[src/rtl/sfi_check_fifo_if.sv]
// Handshake bundle between the SFI rewriter, the check FIFO and the consumer.
// slave is the FIFO's view; master is the view of the environment around it.
interface sfi_check_fifo_if;
  logic        in_valid;
  logic        in_ready;
  logic [63:0] in_data;
  logic        out_valid;
  logic        out_ready;
  logic [63:0] out_data;
  logic        out_viol;

  modport slave (
    input  in_valid, in_data, out_ready,
    output in_ready, out_valid, out_data, out_viol
  );

  modport master (
    output in_valid, in_data, out_ready,
    input  in_ready, out_valid, out_data, out_viol
  );
endinterface

[src/rtl/sfi_check_fifo.sv]
// Show-ahead FIFO behind the SFI store-address rewriter. Every accepted word
// is audited: store-class opcodes without the sandbox tag in [63:56] are
// flagged alongside the word, counted (saturating) and latched as a sticky error.
module sfi_check_fifo #(
  parameter int         DEPTH       = 4,
  parameter logic [7:0] SANDBOX_TAG = 8'hA2,
  parameter int         CNT_W       = 16
) (
  input  logic             clk,
  input  logic             rst_n,
  sfi_check_fifo_if.slave  bus,
  input  logic             clr_err,
  output logic [CNT_W-1:0] viol_count,
  output logic             sticky_err
);
  localparam int AW = $clog2(DEPTH);

  // Each entry carries the violation flag in bit 64 next to the untouched word.
  logic [64:0]      mem_q [DEPTH];
  logic [64:0]      mem_d [DEPTH];
  logic [AW-1:0]    wr_ptr_q, wr_ptr_d;
  logic [AW-1:0]    rd_ptr_q, rd_ptr_d;
  logic [AW:0]      occ_q, occ_d;
  logic [CNT_W-1:0] cnt_q, cnt_d;
  logic             sticky_q, sticky_d;

  logic       full, empty, in_ready, push, pop;
  logic       store_class, viol;
  logic [5:0] opc;

  // Status and handshakes; in_ready looks only at occupancy and reset.
  always_comb begin
    full     = (occ_q == (AW+1)'(DEPTH));
    empty    = (occ_q == '0);
    in_ready = rst_n & ~full;
    push     = bus.in_valid & in_ready;
    pop      = ~empty & bus.out_ready;
  end

  assign bus.in_ready  = in_ready;
  assign bus.out_valid = ~empty;
  assign bus.out_data  = mem_q[rd_ptr_q][63:0];
  assign bus.out_viol  = ~empty & mem_q[rd_ptr_q][64];
  assign viol_count    = cnt_q;
  assign sticky_err    = sticky_q;

  // Classify the incoming word: untagged store-class opcodes are violations.
  always_comb begin
    opc = bus.in_data[31:26];
    case (opc)
      6'd40, 6'd41, 6'd42, 6'd43, 6'd44,
      6'd45, 6'd46, 6'd56, 6'd60, 6'd63: store_class = 1'b1;
      default:                           store_class = 1'b0;
    endcase
    viol = store_class & (bus.in_data[63:56] != SANDBOX_TAG);
  end

  // Next-state for storage, pointers, occupancy and the audit counters.
  always_comb begin
    mem_d    = mem_q;
    wr_ptr_d = wr_ptr_q;
    rd_ptr_d = rd_ptr_q;
    occ_d    = occ_q;
    cnt_d    = cnt_q;
    sticky_d = sticky_q;

    if (push) begin
      mem_d[wr_ptr_q] = {viol, bus.in_data};
      wr_ptr_d        = wr_ptr_q + AW'(1);
    end
    if (pop) begin
      rd_ptr_d = rd_ptr_q + AW'(1);
    end

    case ({push, pop})
      2'b10:   occ_d = occ_q + (AW+1)'(1);
      2'b01:   occ_d = occ_q - (AW+1)'(1);
      default: occ_d = occ_q;
    endcase

    // A violation in the same cycle as a clear wins, so it is never lost.
    if (push && viol) begin
      sticky_d = 1'b1;
      if (clr_err) begin
        cnt_d = CNT_W'(1);
      end else if (!(&cnt_q)) begin
        cnt_d = cnt_q + CNT_W'(1);
      end
    end else if (clr_err) begin
      cnt_d    = '0;
      sticky_d = 1'b0;
    end
  end

  // Control state with synchronous active-low reset.
  always_ff @(posedge clk) begin
    if (!rst_n) begin
      wr_ptr_q <= '0;
      rd_ptr_q <= '0;
      occ_q    <= '0;
      cnt_q    <= '0;
      sticky_q <= 1'b0;
    end else begin
      wr_ptr_q <= wr_ptr_d;
      rd_ptr_q <= rd_ptr_d;
      occ_q    <= occ_d;
      cnt_q    <= cnt_d;
      sticky_q <= sticky_d;
    end
  end

  // Entry storage needs no reset; occupancy gates everything read from it.
  always_ff @(posedge clk) begin
    mem_q <= mem_d;
  end
endmodule
[src/flat_wrapper.sv]
// flat-port wrapper written by rule: the top's interface ports become plain ports
module sfi_check_fifo_flat 
#(
  parameter int         DEPTH       = 4,
  parameter logic [7:0] SANDBOX_TAG = 8'hA2,
  parameter int         CNT_W       = 16
)
  (clk, rst_n, clr_err, viol_count, sticky_err, bus_in_valid, bus_in_data, bus_out_ready, bus_in_ready, bus_out_valid, bus_out_data, bus_out_viol);
  sfi_check_fifo_if bus_i ();
  input  logic clk;
  input  logic rst_n;
  input  logic clr_err;
  output logic [CNT_W-1:0] viol_count;
  output logic sticky_err;
  input wire logic [$bits(bus_i.in_valid)-1:0] bus_in_valid;
  input wire logic [$bits(bus_i.in_data)-1:0] bus_in_data;
  input wire logic [$bits(bus_i.out_ready)-1:0] bus_out_ready;
  output wire logic [$bits(bus_i.in_ready)-1:0] bus_in_ready;
  output wire logic [$bits(bus_i.out_valid)-1:0] bus_out_valid;
  output wire logic [$bits(bus_i.out_data)-1:0] bus_out_data;
  output wire logic [$bits(bus_i.out_viol)-1:0] bus_out_viol;
  assign bus_i.in_valid = bus_in_valid;
  assign bus_i.in_data = bus_in_data;
  assign bus_i.out_ready = bus_out_ready;
  assign bus_in_ready = bus_i.in_ready;
  assign bus_out_valid = bus_i.out_valid;
  assign bus_out_data = bus_i.out_data;
  assign bus_out_viol = bus_i.out_viol;
  sfi_check_fifo #(.DEPTH(DEPTH), .SANDBOX_TAG(SANDBOX_TAG), .CNT_W(CNT_W)) u_core (.clk(clk), .rst_n(rst_n), .bus(bus_i), .clr_err(clr_err), .viol_count(viol_count), .sticky_err(sticky_err));
endmodule
[config.mk]
export PLATFORM = ihp-sg13g2
export DESIGN_NAME = sfi_check_fifo_flat
export DESIGN_NICKNAME = d
export VERILOG_FILES = /design/src/rtl/sfi_check_fifo_if.sv /design/src/rtl/sfi_check_fifo.sv /design/src/flat_wrapper.sv
export SDC_FILE = /design/constraint.sdc
export NUM_CORES = 1
export LEC_CHECK = 0
export ABC_AREA = 1
export ABC_CLOCK_PERIOD_IN_PS = 1700
export BUFFER_PORTS_ARGS = -buffer_cell sg13g2_buf_2
export CAP_MARGIN = 20
export CORE_ASPECT_RATIO = 1.4
export CORE_MARGIN = 18
export CORE_UTILIZATION = 40
export DETAILED_ROUTE_END_ITERATION = 10
export SLEW_MARGIN = 20
export SYNTH_ARGS = -nofsm -noshare
export SYNTH_HDL_FRONTEND = slang
export SYNTH_SLANG_ARGS = --single-unit
export TNS_END_PERCENT = 10
[constraint.sdc]
create_clock -name clk -period 1.7 [get_ports clk]
set_input_delay 0.17 -clock clk [delete_from_list [all_inputs] [get_ports clk]]
set_output_delay 0.17 -clock clk [all_outputs]
set_load 0.02 [all_outputs]
==> run summary, run 1 <==
=================================================================================================
Run status                                                                           finished clean
Worst min-delay path endpoint                                                        u_core.occ_q[2]
Global-route wire length before repair                                                    74.2 mm
Count of boundary I/O pins                                                                    153
Max-capacitance violation count                                                                 0
Leading post-synthesis cells by instance count                                       dfrbpq_1, nand2_1, a21oi_1, nor2_1, o21ai_1
Average cell area after synthesis                                                       16.2 um^2
Clock Tree Buf Depth                                                                            3
Routed length per placed instance                                                         23.4 um
Highest-delay cell along the critical path                                               dfrbpq_2
Largest clock skew in the final design                                                    4.20 ps
Die X-Extent                                                                               241 um
Detailed-router iteration count before antenna repair                                           4
Routed WL                                                                                 47.8 mm
Relative area change from synthesis to final layout                                         28.3%
Worst Hold Class                                                                           in2reg
Leakage power                                                                             1900 nW
Area used by multi-input combinational logic                                            8260 um^2
Kind of capture point of the worst setup path                                           flip-flop
Final core area utilization                                                                 52.0%
Critical path class                                                                       reg2reg
Highest attainable clock frequency                                                        615 MHz
Hold Fails Final Rpt                                                                            0
GRT Resource Usage Total                                                                    8.10%
Crit Reg-Reg Startpoint                                                              u_core.viol_count[1]
N_diodes                                                                                        0
Number of distinct library cell variants in the gate-level netlist after synthesis             25
Synth warnings                                                                                  1
Residual DRC                                                                                    0
RSZ-0062 raised after global routing                                                         true
Maximum vdd drop                                                                        0.00790 V
Inst Count DP                                                                               1,978
Remaining global-route overflow                                                                 0
Post-DP HPWL                                                                              36.5 mm
Final ANT Viol Nets                                                                             0
Vias in the first global route                                                             11,209
Critical path fanouts, max                                                                      5
Number of clock sinks                                                                         284
Final Max Slew Viols                                                                            0
Tap cells                                                                                       0
Share of Yosys cell area claimed by the top area cell type                                  59.2%
Register bit total from synthesis                                                             284
Endpoint of the worst register-to-register path                                      u_core.viol_count[4]
Final worst hold slack                                                                    94.3 ps
Final cell count without fillers                                                            2,047
Gate count after technology mapping                                                         1,454
Worst min-delay path startpoint                                                             rst_n
Slew margin rel.                                                                            90.5%
Top post-synthesis cells by area                                                     dfrbpq_1, a21oi_1, nand2_1
Worst Path Required                                                                       1840 ps
Endpoint arrival time on the critical path                                                1760 ps
Maximum number of pins on one net before global-route repair                                    9
Hold-fix buffers, CTS                                                                           0
Clock Pin Slew Worst Setup and Hold Paths                                                   20 ps
Setup violators final                                                                           0
Htree depth                                                                                     3
Hold Crit Depth                                                                                 3
Number of standard-cell rows in the floorplan                                                  75
Post-layout min period                                                                    1630 ps
Most frequently used cell type in the post-synthesis netlist                             dfrbpq_1
Maximum cell stage delay along the critical path                                           200 ps
Inserted Clock Buffers                                                                         45
Number of input and output port buffers inserted                                              152
Sequential share of the synthesized area                                                    59.2%
Fraction of the cycle the final worst path needs                                            95.7%
Vertical die dimension                                                                     323 um
Overall via count from detail_route                                                        11,052
Vias/cell                                                                                    5.40
Buffer cell driving the clock tree root                                                    buf_16
Clock tree from TritonCTS                                                                    done
Leading register cell type out of synthesis                                              dfrbpq_1
Total of fill cells in the finished design                                                  3,332
Initial detailed-routing violation count                                                      576
Die ar.                                                                               77,700 um^2
Library cell occupying the most area in the post-synthesis netlist                       dfrbpq_1
Effective utilization at floorplan                                                          40.5%
Power per cell area                                                                   771 nW/um^2
Mapped Area                                                                           23,500 um^2
Number of antenna violations at the first check in global routing                               0
Max-fanout violation count                                                                      0
Fraction of final layout cells sized beyond drive strength 1                                13.6%
Net count reported at finish                                                                2,113
Setup slack of the most critical reg-to-reg path                                            70 ps
Worst-path cell chain                                                                nand2_2 -> nor3_2 -> nand4_1 -> nor3_2 -> nand4_1 -> nor3_2 -> nand3_1 -> nand2_2 -> buf_2 -> nand3_1 -> a21oi_2
Source-to-sink clock delay at the later pin of the worst-skew pair                         270 ps
Top cell by count, worst path                                                              nor3_2
Worst Reg2Reg Path Length in Cells                                                             11
Transition time at the pin with the least slew margin                                      238 ps
Critical Path Start Type                                                                flip-flop
Routability congestion estimate                                                             0.503
Core Box Area                                                                         58,000 um^2
Footprint of the flip-flops and latches                                               13,900 um^2
=================================================================================================
-- critical path: cells and delay by family (launching register included) --
family	cells	cell delay [ps]
flip-flops	1	200
buffers and inverters	1	100
AND/OR/NAND/NOR	9	1120
AO/OA/AOI/OAI	1	80
-- final cells by class --
class,count,area share [%]
clock buffers,49,7.37
clock inverters,1,0.0361
inverters,95,1.71
multi-input cells,965,27.4
flip-flops and latches,284,46.2
tie cells,284,6.83
repair buffers,369,10.5
-- where the power goes --
| part | internal (mW) | switching [mW] | total [mW] |
|---|---|---|---|
| sequential | 11.6 | 0.670 | 12.3 |
| clock | 4.19 | 2.03 | 6.22 |
| combinational | 1.83 | 2.94 | 4.76 |
| total | 17.6 | 5.63 | 23.3 |
-- through the flow --
| stage | setup TNS, ps | setup slack [ps] | area (um^2) | total power, mW |
|---|---|---|---|---|
| floorplan | 0 | 131 | 25600 | 15.1 |
| global placement | 0 | 96.8 | 27700 | 17.0 |
| detailed placement | 0 | 40.2 | 27700 | 17.1 |
| CTS | 0 | 19.5 | 30000 | 23.4 |
| global route | -972 | -93.3 | 30200 | 24.3 |
| finish | 0 | 73.6 | 30200 | 23.3 |
-- worst max path at each step --
stage	start	to	slack [ps]
2_1_floorplan	u_core.viol_count[1]	u_core.viol_count[14]	130
3_3_place_gp	bus_in_data[27]	u_core.viol_count[12]	100
3_5_place_dp	u_core.viol_count[1]	u_core.viol_count[9]	40
4_1_cts	u_core.rd_ptr_q[0]	bus_out_data[5]	20
5_1_grt	u_core.viol_count[1]	u_core.viol_count[10]	-90
6_report	u_core.viol_count[1]	u_core.viol_count[4]	70
-- layer usage --
metal   wire (um)  part of all wire [%]  global-route usage (%)  up-vias
Metal3      19600                    41                    12.0      183
Metal4       1060                   2.2                       0        0
Metal5          0                     0                       0        -
Metal2      27100                    57                    21.4     4867
Metal1          -                     -                       -     6002
-- state kept, by name, indices dropped and copies added, names as in the netlist --
| register | flops |
|---|---|
| u_core.rd_ptr_q | 2 |
| u_core.mem_q | 260 |
| u_core.occ_q | 3 |
| u_core.viol_count | 16 |
| u_core.wr_ptr_q | 2 |
| u_core.sticky_err | 1 |
-- layout by cell type (no fill, tap or decap), types with 3 or more instances in the layout --
| cell | Yosys | layout |
|---|---|---|
| tiehi | 1 | 284 |
| dfrbpq_1 | 284 | 279 |
| nand2_1 | 274 | 272 |
| a21oi_1 | 270 | 269 |
| buf_2 | 0 | 186 |
| buf_1 | 106 | 168 |
| nor2_1 | 146 | 145 |
| o21ai_1 | 138 | 138 |
| inv_1 | 95 | 95 |
| a22oi_1 | 66 | 66 |
| buf_16 | 0 | 49 |
| nand3_1 | 31 | 31 |
| a21oi_2 | 10 | 11 |
| buf_4 | 2 | 11 |
| nor3_1 | 8 | 7 |
| nand2b_1 | 6 | 6 |
| dfrbpq_2 | 0 | 5 |
| nand2_2 | 2 | 4 |
| nor3_2 | 3 | 4 |
| buf_8 | 1 | 4 |
| nand4_1 | 3 | 3 |
-- cells by family after synthesis --
kind of cell	count (synthesis)	synth area share [%]
other cells	1	0.0309
mux	2	0.154
xor+xnor	1	0.0618
flops	284	59.2
simple gates	477	15.4
buf+inv	204	5.70
compound gates	485	19.5
-- repair_timing --
item	in CTS	in global routing
pin swaps	0	6
resized for setup	1	23
setup buffers	0	19
setup endpoints to repair	13	52
cloned	0	0
No activity file was read; power rests on OpenSTA's default activity.
==> run 2: changes to the inputs <==
ABC_AREA = unset   (was 1)
ABC_CLOCK_PERIOD_IN_PS = 1720   (was 1700)
clock period = 1.72 ns   (was 1.7 ns; I/O delays follow)
==> run 2 against run 1 <==
  * Worst hold slack improved by 10 ps
  * Synthesized area decreased by 1.1%
  * Cell count decreased by 35%
  * Wire length decreased by 15%
  * Highest routed layer is now Metal5
==> run summary, run 2 <==
=================================================================================================
Critical path fanouts, max                                                                      8   was 5
Clock Pin Slew Worst Setup and Hold Paths                                                   20 ps   about the same
Number of standard-cell rows in the floorplan                                                  75   unchanged
Number of distinct library cell variants in the gate-level netlist after synthesis             32   was 25
N_diodes                                                                                        0   unchanged
Vertical die dimension                                                                     321 um   was 323 um
Clock Tree Buf Depth                                                                            3   unchanged
Count of boundary I/O pins                                                                    153   unchanged
Final cell count without fillers                                                            1,326   was 2,047
Maximum cell stage delay along the critical path                                           300 ps   was 200 ps
Most used cells in the layout excluding fill and tap cells                           dfrbpq_1, tiehi, mux2_1   was tiehi, dfrbpq_1, nand2_1
Final Max Slew Viols                                                                            0   unchanged
Highest attainable clock frequency                                                        673 MHz
Sequential share of the synthesized area                                                    59.9%   was 59.2%
Top post-synthesis cells by area                                                     dfrbpq_1, mux2_1, mux4_1   was dfrbpq_1, a21oi_1, nand2_1
Core Box Area                                                                         57,600 um^2   was 58,000 um^2
Maximum vdd drop                                                                        0.00865 V   was 0.00790 V
Kind of capture point of the worst setup path                                        primary output   was flip-flop
Inst Count DP                                                                               1,276   was 1,978
Setup violators final                                                                           0   unchanged
Number of input and output port buffers inserted                                              152   unchanged
Routability congestion estimate                                                             0.511   was 0.503
Overall via count from detail_route                                                         7,567   was 11,052
Max-capacitance violation count                                                                 0   unchanged
Maximum number of pins on one net before global-route repair                                    9   unchanged
RSZ-0062 raised after global routing                                                        false   was true
Metal3 Track Usage GR                                                                       10.6%   was 12.0%
Worst-path cell chain                                                                buf_2 -> buf_1 -> mux4_1 -> and2_1 -> buf_2   was nand2_2 -> nor3_2 -> nand4_1 -> nor3_2 -> nand4_1 -> nor3_2 -> nand3_1 -> nand2_2 -> buf_2 -> nand3_1 -> a21oi_2
Initial detailed-routing violation count                                                      272   was 576
Die X-Extent                                                                               240 um   was 241 um
Grt Metal4 use                                                                                 0%   unchanged
Final ANT Viol Nets                                                                             0   unchanged
Highest-delay cell along the critical path                                                 mux4_1   was dfrbpq_2
Fraction of final layout cells sized beyond drive strength 1                                18.1%   was 13.6%
Buffer cell driving the clock tree root                                                    buf_16   unchanged
Htree depth                                                                                     3   unchanged
Die ar.                                                                               77,000 um^2   was 77,700 um^2
Critical Path Start Type                                                                flip-flop   unchanged
Most frequently used cell type in the post-synthesis netlist                             dfrbpq_1   unchanged
Leading register cell type out of synthesis                                              dfrbpq_1   unchanged
Max-fanout violation count                                                                      0   unchanged
Mapped Area                                                                           23,200 um^2   was 23,500 um^2
Leading post-synthesis cells by instance count                                       dfrbpq_1, mux2_1, mux4_1, buf_2, o21ai_1   was dfrbpq_1, nand2_1, a21oi_1, nor2_1, o21ai_1
Number of clock sinks                                                                         284   unchanged
Fraction of the cycle the final worst path needs                                            86.4%
Remaining global-route overflow                                                                 0   unchanged
Hold-fix buffers, CTS                                                                           0   unchanged
Inserted Clock Buffers                                                                         45   unchanged
Leakage power                                                                             2000 nW   was 1900 nW
Run status                                                                           finished clean   unchanged
Vias in the first global route                                                              8,517   was 11,209
Metal2 Resource Use GR                                                                      18.4%   was 21.4%
Source-to-sink clock delay at the later pin of the worst-skew pair                         260 ps   was 270 ps
Global-route wire length before repair                                                    62.3 mm   was 74.2 mm
Worst Path Required                                                                       1550 ps   was 1840 ps
Worst Hold Class                                                                           in2reg   unchanged
Vias/cell                                                                                    5.71   was 5.40
Net count reported at finish                                                                1,392   was 2,113
Clock tree from TritonCTS                                                                    done   unchanged
Endpoint arrival time on the critical path                                                1310 ps   was 1760 ps
Grt peak-use layer                                                                         Metal2   unchanged
Effective utilization at floorplan                                                          40.4%   was 40.5%
Hold Crit Depth                                                                                 3   unchanged
Detailed-router iteration count before antenna repair                                           4   unchanged
Number of antenna violations at the first check in global routing                               0   unchanged
Post-layout min period                                                                    1490 ps
Largest clock skew in the final design                                                    3.93 ps   was 4.20 ps
Top cell by count, worst path                                                               buf_2   was nor3_2
Flip-flop count of the largest register, all copies and words added                           260   unchanged
Most flops, register                                                                 u_core.mem_q   unchanged
Library cell occupying the most area in the post-synthesis netlist                       dfrbpq_1   unchanged
Power per cell area                                                                   759 nW/um^2   was 771 nW/um^2
Post-cts gate resize count                                                                      0   was 1
Average cell area after synthesis                                                       28.3 um^2   was 16.2 um^2
Final TNS setup                                                                              0 ps   unchanged
Hold Fails Final Rpt                                                                            0   unchanged
Largest delay contributor family on the critical path                                buffers and inverters   was simple AND/OR/NAND/NOR gates
Register bit total from synthesis                                                             284   unchanged
Residual DRC                                                                                    0   unchanged
Tap cells                                                                                       0   unchanged
Worst Reg2Reg Path Length in Cells                                                              6   was 11
CP Buf/Inv Count                                                                                3   was 1
# Post-CTS Setup Buffers                                                                        0   unchanged
Critical path depth in cells                                                                    5   was 11
Gate count after technology mapping                                                           822   was 1,454
Routed WL                                                                                 40.7 mm   was 47.8 mm
Routed length per placed instance                                                         30.7 um   was 23.4 um
Relative area change from synthesis to final layout                                         24.2%   was 28.3%
Critical path class                                                                       reg2out   was reg2reg
Slew margin rel.                                                                            87.6%   was 90.5%
Synth warnings                                                                                  1   unchanged
Share of Yosys cell area claimed by the top area cell type                                  59.9%   was 59.2%
GRT Resource Usage Total                                                                    7.02%   was 8.10%
Post-DP HPWL                                                                              31.1 mm   was 36.5 mm
Transition time at the pin with the least slew margin                                      310 ps   was 238 ps
=================================================================================================
-- run 2: worst paths after layout --
kind	startpoint	endpoint	slack [ps]
hold / removal	rst_n	u_core.viol_count[0]	100
hold reg to reg	u_core.mem_q[129]	u_core.mem_q[129]	280
setup / recovery	u_core.rd_ptr_q[0]	bus_out_viol	230
setup reg to reg	u_core.occ_q[0]	u_core.mem_q[58]	280
-- run 2: worst register-to-register path, delay by kind of cell, from the launching register on --
kind	cells	stage delay, ps
AOI/OAI and AO/OA	1	160
buffers and inverters	2	410
DFF	1	250
muxes	1	170
and+or+nand+nor	2	330
-- run 2: metrics by stage --
step                util, %  worst slack, ps  power (mW)  hold slack (ps)  cell area [um^2]
global placement       46.3              277        15.8              273             26600
finish                 50.2              234        21.9              105             28900
CTS                    50.2              175        22.1             66.4             28900
detailed placement     46.3              245        15.9              279             26600
floorplan                 -              542        14.7              262             25300
global route           50.2              101        22.7             62.6             28900
-- run 2: kinds of logic after synthesis --
group                     synth area share [%]
and+or+nand+nor                           3.90
buffers and inverters                     3.36
AOI/OAI and AO/OA                         2.08
xor gates and xnor gates                 0.375
DFF                                       59.9
other                                   0.0312
muxes                                     30.4
-- run 2: metal layers --
layer / wire (um) / vias up
Metal1: - / 4075
Metal3: 17200 / 41
Metal4: 336 / 2
Metal5: 10 / -
Metal2: 23200 / 3449
-- run 2: layout make-up --
cell class                 instances  area [um^2]
clock buffer                      49         2220
clock inverter                     1         10.9
fill                            3075        28700
inverter                           7         38.1
multi-input combinational        463         8540
sequential                       284        13900
tie                              284         2060
timing repair buffer             238         2090
-- run 2: power by group --
group          internal (mW)  switching [mW]  total, mW
Sequential              11.3           0.603       11.9
Clock                   4.15            2.00       6.15
Combinational           2.28            1.56       3.85
==> run 3: changes to the inputs <==
CORE_ASPECT_RATIO = unset   (was 1.4)
==> run 3 against run 2 <==
  * Flip-flop and latch count unchanged
  * Global-route usage decreased by 0.12 points
  * Setup slack worse by 72 ps
  * Fmax shrank 4.6%
  * Clock power is 7.0% lower
  * Wire length decreased by 0.40%
  * Register-to-register slack worse by 40 ps
  * Via count down 0.78%
  * Non-clock buffer count grew 4
  * Critical endpoint is now bus_out_data[46]
  * Largest power group unchanged
  * Highest routed layer is now Metal4
==> run summary, run 3 (same netlist as run 2, synthesis figures left out) <==
==================================================================================
Run status                                                            finished clean   unchanged
Worst Reg2Reg Path Length in Cells                                               6   unchanged
Worst-path cell chain                                                 buf_8 -> buf_1 -> mux4_1 -> buf_2   was buf_2 -> buf_1 -> mux4_1 -> and2_1 -> buf_2
Source-to-sink clock delay at the later pin of the worst-skew pair          310 ps   was 260 ps
Number of standard-cell rows in the floorplan                                   63   was 75
Detailed-router iteration count before antenna repair                            4   unchanged
Transition time at the pin with the least slew margin                       334 ps   was 310 ps
Final TNS setup                                                               0 ps   unchanged
Critical Path Start Type                                                 flip-flop   unchanged
GRT Resource Usage Total                                                     6.90%   was 7.02%
Overall via count from detail_route                                          7,508   was 7,567
Most used cells in the layout excluding fill and tap cells            tiehi, dfrbpq_1, mux2_1   was dfrbpq_1, tiehi, mux2_1
Flip-flop count of the largest register, all copies and words added            260   unchanged
Relative area change from synthesis to final layout                          24.1%   was 24.2%
Most flops, register                                                  u_core.mem_q   unchanged
Leading cell type in the layout, fill and taps excluded                      tiehi
Hold Fails Final Rpt                                                             0   unchanged
Final ANT Viol Nets                                                              0   unchanged
Maximum vdd drop                                                         0.00550 V   was 0.00865 V
Max-fanout violation count                                                       0   unchanged
Post-Place Worst Slack                                                      186 ps   was 245 ps
RSZ-0062 raised after global routing                                         false   unchanged
Routed length per placed instance                                          30.5 um   was 30.7 um
Power per cell area                                                    748 nW/um^2   was 759 nW/um^2
Highest attainable clock frequency                                         642 MHz   was 673 MHz
Setup violators final                                                            0   unchanged
Slew margin rel.                                                             86.7%   was 87.6%
Highest-delay cell along the critical path                                dfrbpq_1   was mux4_1
Total of fill cells in the finished design                                   3,040   was 3,075
Critical path fanouts, max                                                       8   unchanged
Routed length on Metal3                                                    19.5 mm   was 17.2 mm
Hold Crit Depth                                                                  3   unchanged
Fraction of the cycle the final worst path needs                             90.6%   was 86.4%
Final worst hold slack                                                     60.9 ps   was 105 ps
Worst setup slack after layout                                              162 ps   was 234 ps
# Post-CTS Setup Buffers                                                         0   unchanged
Worst Path Required                                                        1550 ps   about the same
Critical path class                                                        reg2out   unchanged
Placed cell areas                                                      26,800 um^2   was 26,600 um^2
Final core area utilization                                                  50.4%   was 50.2%
WL Metal4                                                                    72 um   was 336 um
Core Box Area                                                          57,300 um^2   was 57,600 um^2
Die ar.                                                                76,800 um^2   was 77,000 um^2
Buffer cell driving the clock tree root                                      buf_8   was buf_16
Routability congestion estimate                                              0.523   was 0.511
Metal3 Track Usage GR                                                        12.0%   was 10.6%
Clock Pin Slew Worst Setup and Hold Paths                                    30 ps   was 20 ps
Htree depth                                                                      3   unchanged
Worst Hold Class                                                            in2reg   unchanged
Max-capacitance violation count                                                  0   unchanged
Net count reported at finish                                                 1,396   was 1,392
N_diodes                                                                         0   unchanged
Effective utilization at floorplan                                           40.6%   was 40.4%
Post-layout min period                                                     1560 ps   was 1490 ps
Residual DRC                                                                     0   unchanged
Number of antenna violations at the first check in global routing                0   unchanged
Final Max Slew Viols                                                             0   unchanged
Initial detailed-routing violation count                                       229   was 272
Post-DP HPWL                                                               30.6 mm   was 31.1 mm
Kind of capture point of the worst setup path                         primary output   unchanged
Area used by multi-input combinational logic                             8540 um^2   unchanged
Vias in the first global route                                               8,506   was 8,517
Vertical die dimension                                                      277 um   was 321 um
Largest clock skew in the final design                                     11.3 ps   was 3.93 ps
Fraction of final layout cells sized beyond drive strength 1                 18.5%   was 18.1%
Inserted Clock Buffers                                                          45   unchanged
Maximum cell stage delay along the critical path                            360 ps   was 300 ps
Grt peak-use layer                                                          Metal2   unchanged
Leakage power                                                              1990 nW   was 2000 nW
Clock tree from TritonCTS                                                     done   unchanged
Count of boundary I/O pins                                                     153   unchanged
Footprint of the flip-flops and latches                                13,900 um^2   about the same
Endpoint arrival time on the critical path                                 1390 ps   was 1310 ps
Non-Filler Cell Area, Final                                            28,900 um^2   about the same
Metal2 wire length                                                         21.0 mm   was 23.2 mm
Grt Metal4 use                                                                  0%   unchanged
Metal2 Resource Use GR                                                       15.9%   was 18.4%
Number of clock sinks                                                          284   unchanged
Clock Tree Buf Depth                                                             3   unchanged
Global-route wire length before repair                                     61.6 mm   was 62.3 mm
Remaining global-route overflow                                                  0   unchanged
Routed WL                                                                  40.5 mm   was 40.7 mm
Maximum number of pins on one net before global-route repair                     9   unchanged
Number of input and output port buffers inserted                               152   unchanged
Tap cells                                                                        0   unchanged
Vias/cell                                                                     5.65   was 5.71
Die X-Extent                                                                277 um   was 240 um
==================================================================================
run 3: cell count changes in the layout (fill, tap and decap cells not counted), sizes merged:
cell  before  now
buf      287  291
run 3: cell type report:
type	count	area share [%]
multi-input cells	463	29.6
clock buffers	49	7.02
inverters	7	0.132
flip-flops and latches	284	48.2
clock inverters	1	0.0377
repair buffers	242	7.82
tie cells	284	7.14
run 3: final timing paths:
path	end	from	slack, ps
max	bus_out_data[46]	u_core.rd_ptr_q[0]	160
min reg2reg	u_core.mem_q[27]	u_core.mem_q[27]	290
min	u_core.viol_count[0]	rst_n	60
max reg2reg	u_core.mem_q[130]	u_core.occ_q[0]	240
run 3: timing repair:
action / CTS / global route
hold buffers: 0 / 0
setup endpoints to repair: 0 / 1
gates resized for setup: 0 / 1
run 3: power breakdown:
group          switching, mW  internal, mW
combinational           1.55          2.35
clock                   1.96          3.76
sequential             0.627          11.3
run 3: critical path, delay by kind of cell, from the launching register on:
kind	cells	cell delay [ps]
buffers and inverters	3	450
flip-flops	1	360
multiplexers	1	260
run 3: per-layer routing:
| layer | part of all wire [%] | vias up |
|---|---|---|
| Metal5 | 0 | - |
| Metal2 | 52 | 3404 |
| Metal1 | - | 4079 |
| Metal3 | 48 | 25 |
| Metal4 | 0.18 | 0 |
run 3: metrics by stage:
stage	power, mW	instances
after floorplan	14.7	1105
after global placement	15.9	1280
after detailed placement	16.0	1280
after CTS	21.7	1330
after global routing	22.3	1330
final	21.6	1330
